<file path="src/rtl/reg_issue_scoreboard.sv">
// Decode-to-execute register issue stage with a busy-bit scoreboard.
// Optional macro WB_BYPASS_EN forwards same-cycle writeback data to sources.
module reg_issue_scoreboard #(
  parameter int DATA_WIDTH = 20,
  parameter int REG_NUMBER = 5,
  parameter int CNT_WIDTH  = 16
) (
  input  logic                  clk,
  input  logic                  rst,
  input  logic                  dec_valid,
  output logic                  dec_ready,
  input  logic [REG_NUMBER-1:0] dec_rs1,
  input  logic [REG_NUMBER-1:0] dec_rs2,
  input  logic [REG_NUMBER-1:0] dec_rd,
  input  logic                  dec_we,
  input  logic                  wb_valid,
  input  logic [REG_NUMBER-1:0] wb_rd,
  input  logic [DATA_WIDTH-1:0] wb_data,
  output logic [REG_NUMBER-1:0] rf_rs1,
  output logic [REG_NUMBER-1:0] rf_rs2,
  input  logic [DATA_WIDTH-1:0] rf_data_rs1,
  input  logic [DATA_WIDTH-1:0] rf_data_rs2,
  output logic [REG_NUMBER-1:0] rf_rd,
  output logic                  rf_reg_write,
  output logic [DATA_WIDTH-1:0] rf_data_rd,
  output logic                  ex_valid,
  input  logic                  ex_ready,
  output logic [DATA_WIDTH-1:0] ex_rs1_data,
  output logic [DATA_WIDTH-1:0] ex_rs2_data,
  output logic [REG_NUMBER-1:0] ex_rd,
  output logic                  ex_we,
  output logic [CNT_WIDTH-1:0]  stall_cnt
);

  localparam int NREG = 2 ** REG_NUMBER;

  logic [NREG-1:0]       busy;
  logic [NREG-1:0]       busy_nxt;
  logic                  wb_hit;
  logic                  raw1;
  logic                  raw2;
  logic                  waw;
  logic                  ex_free;
  logic                  issue;
  logic                  stall;
  logic [DATA_WIDTH-1:0] src1;
  logic [DATA_WIDTH-1:0] src2;

  assign rf_rs1       = dec_rs1;
  assign rf_rs2       = dec_rs2;
  assign rf_rd        = wb_rd;
  assign rf_data_rd   = wb_data;
  assign wb_hit       = wb_valid && (wb_rd != '0);
  assign rf_reg_write = wb_hit;

`ifdef WB_BYPASS_EN
  logic byp1;
  logic byp2;

  // The register file only commits on the edge, so take the value off the wb bus.
  assign byp1 = wb_hit && (wb_rd == dec_rs1);
  assign byp2 = wb_hit && (wb_rd == dec_rs2);
  assign raw1 = busy[dec_rs1] && !byp1;
  assign raw2 = busy[dec_rs2] && !byp2;
  assign src1 = byp1 ? wb_data : rf_data_rs1;
  assign src2 = byp2 ? wb_data : rf_data_rs2;
`else
  assign raw1 = busy[dec_rs1];
  assign raw2 = busy[dec_rs2];
  assign src1 = rf_data_rs1;
  assign src2 = rf_data_rs2;
`endif

  assign waw       = dec_we && busy[dec_rd];
  assign ex_free   = !ex_valid || ex_ready;
  assign dec_ready = !raw1 && !raw2 && !waw && ex_free;
  assign issue     = dec_valid && dec_ready;
  assign stall     = dec_valid && !dec_ready;

  // Clear from writeback first so a same-edge issue to that register wins.
  always_comb begin
    busy_nxt = busy;
    if (wb_valid) begin
      busy_nxt[wb_rd] = 1'b0;
    end
    if (issue && dec_we) begin
      busy_nxt[dec_rd] = 1'b1;
    end
    busy_nxt[0] = 1'b0;
  end

  always_ff @(posedge clk or posedge rst) begin
    if (rst) begin
      busy <= '0;
    end else begin
      busy <= busy_nxt;
    end
  end

  always_ff @(posedge clk or posedge rst) begin
    if (rst) begin
      ex_valid    <= 1'b0;
      ex_rs1_data <= '0;
      ex_rs2_data <= '0;
      ex_rd       <= '0;
      ex_we       <= 1'b0;
    end else if (issue) begin
      ex_valid    <= 1'b1;
      ex_rs1_data <= src1;
      ex_rs2_data <= src2;
      ex_rd       <= dec_rd;
      ex_we       <= dec_we;
    end else if (ex_ready) begin
      ex_valid <= 1'b0;
    end
  end

  always_ff @(posedge clk or posedge rst) begin
    if (rst) begin
      stall_cnt <= '0;
    end else if (stall && (stall_cnt != '1)) begin
      stall_cnt <= stall_cnt + 1'b1;
    end
  end

endmodule

</file>
<file path="config.mk">
export PLATFORM = asap7
export DESIGN_NAME = reg_issue_scoreboard
export DESIGN_NICKNAME = d
export VERILOG_FILES = /design/src/rtl/reg_issue_scoreboard.sv
export SDC_FILE = /design/constraint.sdc
export NUM_CORES = 1
export LEC_CHECK = 0
export ABC_CLOCK_PERIOD_IN_PS = 640
export BUFFER_PORTS_ARGS = -buffer_cell BUFx2_ASAP7_75t_R
export CAP_MARGIN = 20
export CORE_ASPECT_RATIO = 0.7
export CORE_MARGIN = 1.5
export CORE_UTILIZATION = 45
export CORNER = WC
export DETAILED_ROUTE_END_ITERATION = 7
export PLACE_DENSITY = 0.67
export SYNTH_ARGS = -nofsm -noshare
export SYNTH_HDL_FRONTEND = slang
export SYNTH_SLANG_ARGS = --single-unit
</file>
<file path="constraint.sdc">
# times in ps, capacitances in fF
create_clock -name clk -period 640 [get_ports clk]
set_input_delay 64 -clock clk [delete_from_list [all_inputs] [get_ports clk]]
set_output_delay 64 -clock clk [all_outputs]
set_load 1 [all_outputs]
</file>
==> flow_metrics.tcl, run 1 <==
set metrics [dict create \
    status "completed" \
    synth_top_area_share_pct 42.2 \
    reg2reg_setup_slack_ps 11 \
    slew_viol_final 0 \
    avgViaCountPerCell 6.77 \
    first_pass_iters 4 \
    fin_crit_ps 636 \
    synth_most_common_cell "INVx1" \
    wirelength_um 2120 \
    power_uw 605 \
    worstHoldStart "dec_rd[0]" \
    maxCapViolations 0 \
    multi_input_area_um2 38.0 \
    io_buffers 145 \
    arrival_ps 572 \
    drive_above_1_share_pct 38.6 \
    critPathCaptureType "primary output" \
    tightest_slew_ps 223 \
    synth-seq-cells 94 \
    cts_tree "done" \
    finalClockSkew_ps 8.34 \
    wire_per_inst_um 2.09 \
    relSlewSlack_pct 30.2 \
    clock_sinks 94 \
    synth_common_cells "INVx1 (111), DFFASRHQNx1 (94), NAND2x1 (93), OA21x2 (57), BUFx2 (49)" \
    ios 186 \
    chipWidth_um 19.4 \
    ys_types 30 \
    synthCells 656 \
    die_h_um 14.5 \
    grt_pass1_wl_um 3250 \
    cts-root-buf "BUFx4" \
    reg2regPathDepth 9 \
    synthFlopType "DFFASRHQNx1" \
    timing.rr.start "busy[27]" \
    worst_ep_required_time_ps 576 \
    p_leak_nw 968 \
    hold_viol_final 0 \
    cp_max_fo 4 \
    drt_iter0_markers 178 \
    setup.worst_path.class "flop to primary output" \
    insertedDiodeCount 0 \
    wl_m3_um 941 \
    grt_use_total_pct 9.02 \
    syn_avg_cell_area_um2 0.129 \
    finalCritPeriodShare_pct 99.4 \
    dieArea_um2 280 \
    rsz0062_at_grt "yes" \
    synth-compound-area-share_pct 21.1 \
    cts_buffer_depth 2 \
    synth_area_leaders "DFFASRHQNx1 (42%), NAND2x1 (9.6%), OA21x2 (6.9%), INVx1 (5.8%), AO21x1 (4.6%)" \
    max_freq_mhz 1570 \
    setup_viol 0 \
    start_kind "flop" \
    grt_pass1_vias 6325 \
    ir_drop_mv 2.94 \
    netlist_area_um2 84.4 \
    fin_nets 1013 \
    synth-xor-area-share_pct 2.28 \
    grt_max_degree 65 \
    ant_nets 0 \
    grt_overflow 0 \
    synth-async-reset-ratio_pct 100 \
    r2r-end "ex_rs1_data[3]" \
    fin_area_um2 105 \
    dpl_cell_area_um2 99.2 \
    rows 41 \
    yosys.area_share.simple_pct 21.6 \
    dr_wl_m4_um 282 \
    min_to "ex_rd[0]" \
    holdPathStages 2 \
    yosys_warnings 1 \
    final_util_pct 58.1 \
    initial_utilization_pct 46.8 \
    cts-buffers-inserted 9 \
    clk_latency_ps 100 \
    synth_top_area_cell "DFFASRHQNx1" \
    clk_pin_slew_ps 46 \
    fillCellCount 963 \
    synth_fa_ha_area_share_pct 0 \
    core_um2 181 \
    gp_congestion 0.625 \
    p_per_area_nw_per_um2 5770 \
    vias 6868 \
    areaGrowthSynthToFinish_pct 24.2 \
    cts_max_level 3 \
    yosysSeqAreaShare_pct 42.2 \
    hpwlAfterDp_um 1660 \
    seq_area_um2 35.6 \
    m2_length_um 812 \
    hp-class "input pin to flop" \
    drc 0 \
    synth_comb_area_leader "simple AND/OR/NAND/NOR gates" \
]
[cells in the final DEF (no fill, tap or decap)]
master / n
BUFx2: 223
INVx1: 110
DFFASRHQNx1: 94
TIEHIx1: 94
NAND2x1: 93
OA21x2: 57
AO21x1: 44
OAI21x1: 33
AND3x1: 31
OA211x2: 21
NOR2x1: 19
OR5x1: 12
OR3x1: 12
XNOR2x2: 12
AND4x1: 11
AND2x2: 9
OR4x1: 9
BUFx4: 9
BUFx6f: 9
AO32x1: 6
AO33x2: 3
INVx3: 3
OR2x2: 2
AOI21x1: 2
INVx6: 2
BUFx3: 2
AND5x1: 1
AND2x4: 1
OA222x2: 1
AO221x1: 1
OA22x2: 1
INVx4: 1
CKINVDCx5p33: 1
BUFx8: 1
INVx8: 1
BUFx5: 1
[report_power, final]
group	total, mW	switching (mW)	leakage, nW	internal (mW)
Combinational	0.264	0.112	692	0.150
Sequential	0.260	0.0458	247	0.214
Clock	0.0810	0.0517	29.2	0.0293
[per-stage QoR]
stage / hold slack, ps / TNS [ps] / std cells / setup slack (ps)
after floorplan: 56.5 / 0 / 749 / 67.7
after CTS: 1.85 / 0 / 1009 / 0.834
after global placement: 82.0 / -14.0 / 948 / -1.60
after detailed placement: 83.0 / -138 / 948 / -9.56
after global routing: 3.91 / -14.9 / 1014 / -14.9
final: 7.84 / 0 / 1014 / 4.14
[flip-flops by register name (all words and copies together), names as in the netlist]
name / flops
ex_rs1_data: 20
ex_rd: 5
ex_valid: 1
ex_rs2_data: 20
busy: 31
stall_cnt: 16
ex_we: 1
[cell type report]
cell class                      instances  share of cell area (%)
Multi-Input combinational cell        381                    36.2
Timing Repair Buffer                  235                    17.0
Inverter                              112                    4.74
Tie cell                               94                    3.92
Clock buffer                           10                    1.04
Clock inverter                          6                   0.806
Sequential cell                        94                    34.0
Tap cell                               82                    2.28
[worst max path at each step]
stage	startpoint	to	slack, ps
5_1_grt	busy[27]	dec_ready	-15
2_1_floorplan	dec_rs2[0]	busy[10]	68
6_report	busy[27]	dec_ready	4
3_3_place_gp	dec_rs2[1]	ex_rs2_data[6]	-2
3_5_place_dp	dec_rs2[1]	ex_rs2_data[7]	-10
4_1_cts	busy[27]	dec_ready	0.8
[metal layers]
layer  vias up  global-route usage (%)
M2        3605                    22.4
M7           -                       0
M6           0                  0.0880
M4         115                    3.34
M1        2577                       -
M3         563                    16.2
M5           8                    2.62
[repair_timing]
| action | CTS | global route |
|---|---|---|
| endpoints found under the setup margin | 1 | 22 |
| resized for setup | 4 | 1 |
| setup buffers | 2 | 4 |
| hold buffers | 43 | 1 |
| hold endpoints to repair | 42 | 1 |
[worst max-delay path, cell delays in order, from the launching register on]
cell	delay, ps
DFFASRHQNx1	123
NAND2x1	22
OA211x2	54
OA21x2	37
OR5x1	68
AO32x1	51
OR3x1	50
BUFx6f	29
INVx1	12
BUFx2	27
[logic make-up after synthesis]
family                 after synthesis
AO/OA/AOI/OAI                      169
XOR/XNOR                            12
buffers and inverters              180
flip-flops                          94
other                                1
AND/OR/NAND/NOR                    200
No activity file was read; power rests on OpenSTA's default activity.
==> inputs of run 2 (changes only) <==
--- a/config.mk
+++ b/config.mk
@@ -6,7 +6,7 @@
 export NUM_CORES = 1
 export LEC_CHECK = 0
 export ABC_CLOCK_PERIOD_IN_PS = 640
-export BUFFER_PORTS_ARGS = -buffer_cell BUFx2_ASAP7_75t_R
+export BUFFER_PORTS_ARGS = -buffer_cell BUFx4_ASAP7_75t_R
 export CAP_MARGIN = 20
 export CORE_ASPECT_RATIO = 0.7
 export CORE_MARGIN = 1.5
@@ -14,6 +14,7 @@
 export CORNER = WC
 export DETAILED_ROUTE_END_ITERATION = 7
 export PLACE_DENSITY = 0.67
+export SKIP_LAST_GASP = 1
 export SYNTH_ARGS = -nofsm -noshare
 export SYNTH_HDL_FRONTEND = slang
 export SYNTH_SLANG_ARGS = --single-unit
==> run 2 against run 1 <==
Net effect:
- die area unchanged
- global-route usage hardly changed
- critical endpoint unchanged
- clock skew is 1.1 ps higher
- sequential share of layout area shrank 1.3 points
- critical path type unchanged
- combinational power increased by 12%
- maximum frequency increased by 0.62%
- setup slack better by 3.9 ps
- largest power group unchanged
==> flow_metrics.tcl, run 2 (same netlist as run 1, synthesis figures left out) <==
set metrics [dict create \
    start_kind "flop" \
    grt_use_total_pct 9.06 \
    vias 6921 \
    clk_latency_ps 102 \
    insertedDiodeCount 0 \
    cp_max_fo 4 \
    setup_viol 0 \
    grt_pass1_wl_um 3280 \
    setup_slack_ps 8.04 \
    rows 41 \
    multi_input_area_um2 38.0 \
    worstHoldStart "dec_rd[3]" \
    hold_viol_final 0 \
    first_pass_iters 4 \
    grt_pass1_vias 6325 \
    cts-root-buf "BUFx4" \
    setup_tns_ps 0 \
    wire_per_inst_um 2.09 \
    placed_cells 946 \
    path_cells "NOR2x1 -> AO21x1 -> AO32x1 -> OR5x1 -> OA21x2 -> OR3x2 -> INVx1 -> BUFx4" \
    initial_utilization_pct 46.8 \
    cts-buffers-inserted 9 \
    place_ws_ps -6.70 \
    slew_viol_final 0 \
    hpwlAfterDp_um 1660 \
    seq_area_um2 35.6 \
    relSlewSlack_pct 29.3 \
    rsz0062_at_grt "yes" \
    fillCellCount 957 \
    chipWidth_um 19.4 \
    areaGrowthSynthToFinish_pct 29.0 \
    timing.rr.start "busy[29]" \
    avgViaCountPerCell 6.85 \
    clock_sinks 94 \
    cts_tree "done" \
    final_cell_mix "BUFx4 (154), INVx1 (110), DFFASRHQNx1 (94), TIEHIx1 (94), NAND2x1 (93)" \
    io_buffers 145 \
    ios 186 \
    status "completed" \
    gp_congestion 0.586 \
    min_to "ex_rd[3]" \
    die_h_um 14.5 \
    drive_above_1_share_pct 38.5 \
    core_um2 181 \
    dieArea_um2 280 \
    largest_reg_flops 31 \
    grt_max_degree 61 \
    dpl_cell_area_um2 103 \
    critPathCaptureType "primary output" \
    ir_drop_mv 2.90 \
    wirelength_um 2110 \
    fin_crit_ps 632 \
    reg2regPathDepth 9 \
    final_cells 1011 \
    max_freq_mhz 1580 \
    holdPathStages 2 \
    hp-class "input pin to flop" \
    maxCapViolations 0 \
    reg2reg_setup_slack_ps 10 \
    r2r-end "ex_rs1_data[7]" \
    arrival_ps 568 \
    drc 0 \
    power_uw 635 \
    p_per_area_nw_per_um2 5830 \
    finalCritPeriodShare_pct 98.7 \
    grt_overflow 0 \
    setup.worst_path.class "flop to primary output" \
    cts_max_level 3 \
    regMostFlops "busy" \
    fin_area_um2 109 \
    largest_registers "busy: 31 flops, ex_rs1_data: 20 flops, ex_rs2_data: 20 flops" \
    cp_slowest_stage_delay_ps 127 \
    tightest_slew_ps 226 \
    drt_iter0_markers 251 \
    ant_nets 0 \
    fin_nets 1010 \
    clk_pin_slew_ps 47 \
    p_leak_nw 1070 \
    finalClockSkew_ps 9.42 \
    layout_commonest_cell "BUFx4" \
    worst_ep_required_time_ps 576 \
    crit_slowest_cell "DFFASRHQNx1" \
    cts_buffer_depth 2 \
]
-- run 2: metal layers --
layer	share of wire, %	wire (µm)	vias up	GRT usage (%)
M7	0	0	-	0
M6	0	0	0	0.0880
M3	45	951	535	16.6
M5	4.0	84	8	2.66
M4	13	265	123	3.64
M1	-	-	2571	-
M2	38	810	3684	21.8
-- run 2: worst max path at each step --
stage               start              to  slack [ps]  cells past startpoint
2_1_floorplan  dec_rs2[0]        busy[10]          68                     11
3_3_place_gp   dec_rs2[1]  ex_rs2_data[6]           7                     11
3_5_place_dp   dec_rs2[1]  ex_rs1_data[7]          -7                     10
4_1_cts          busy[29]       dec_ready           2                      8
5_1_grt          busy[29]       dec_ready          -8                      8
6_report         busy[29]       dec_ready           8                      8
-- run 2: per-stage QoR --
step / util, % / hold WS [ps]
4_1_cts: 60.1 / 1.66
3_5_place_dp: 57.2 / 85.4
3_3_place_gp: 57.2 / 83.8
6_report: 60.3 / 14.4
5_1_grt: 60.3 / 7.59
2_1_floorplan: - / 56.5
-- run 2: repair_timing --
action                                 CTS  global route
setup endpoints to repair                1            21
hold buffers                            42             1
endpoints found under the hold margin   41             1
resized for setup                        1             3
pin swaps                                1             2
setup buffers                            3             3
-- run 2: where the power goes --
part | total [mW] | internal, mW | switching (mW)
Clock | 0.0798 | 0.0265 | 0.0533
Combinational | 0.295 | 0.182 | 0.112
Sequential | 0.260 | 0.214 | 0.0461
-- run 2: worst max-delay path, delay by kind of cell (launching register included) --
family	cells	cell delay, ps
buffers and inverters	2	51
AOI/OAI and AO/OA	3	126
and+or+nand+nor	3	163
DFF	1	127
-- run 2: final cells by class --
cell class	instances	share of cell area, %
repair buffers	232	20.1
tie cells	94	3.78
inverters	112	4.56
flip-flops and latches	94	32.7
multi-input cells	381	34.9
clock inverters	7	0.924
clock buffers	9	0.843
well taps	82	2.20
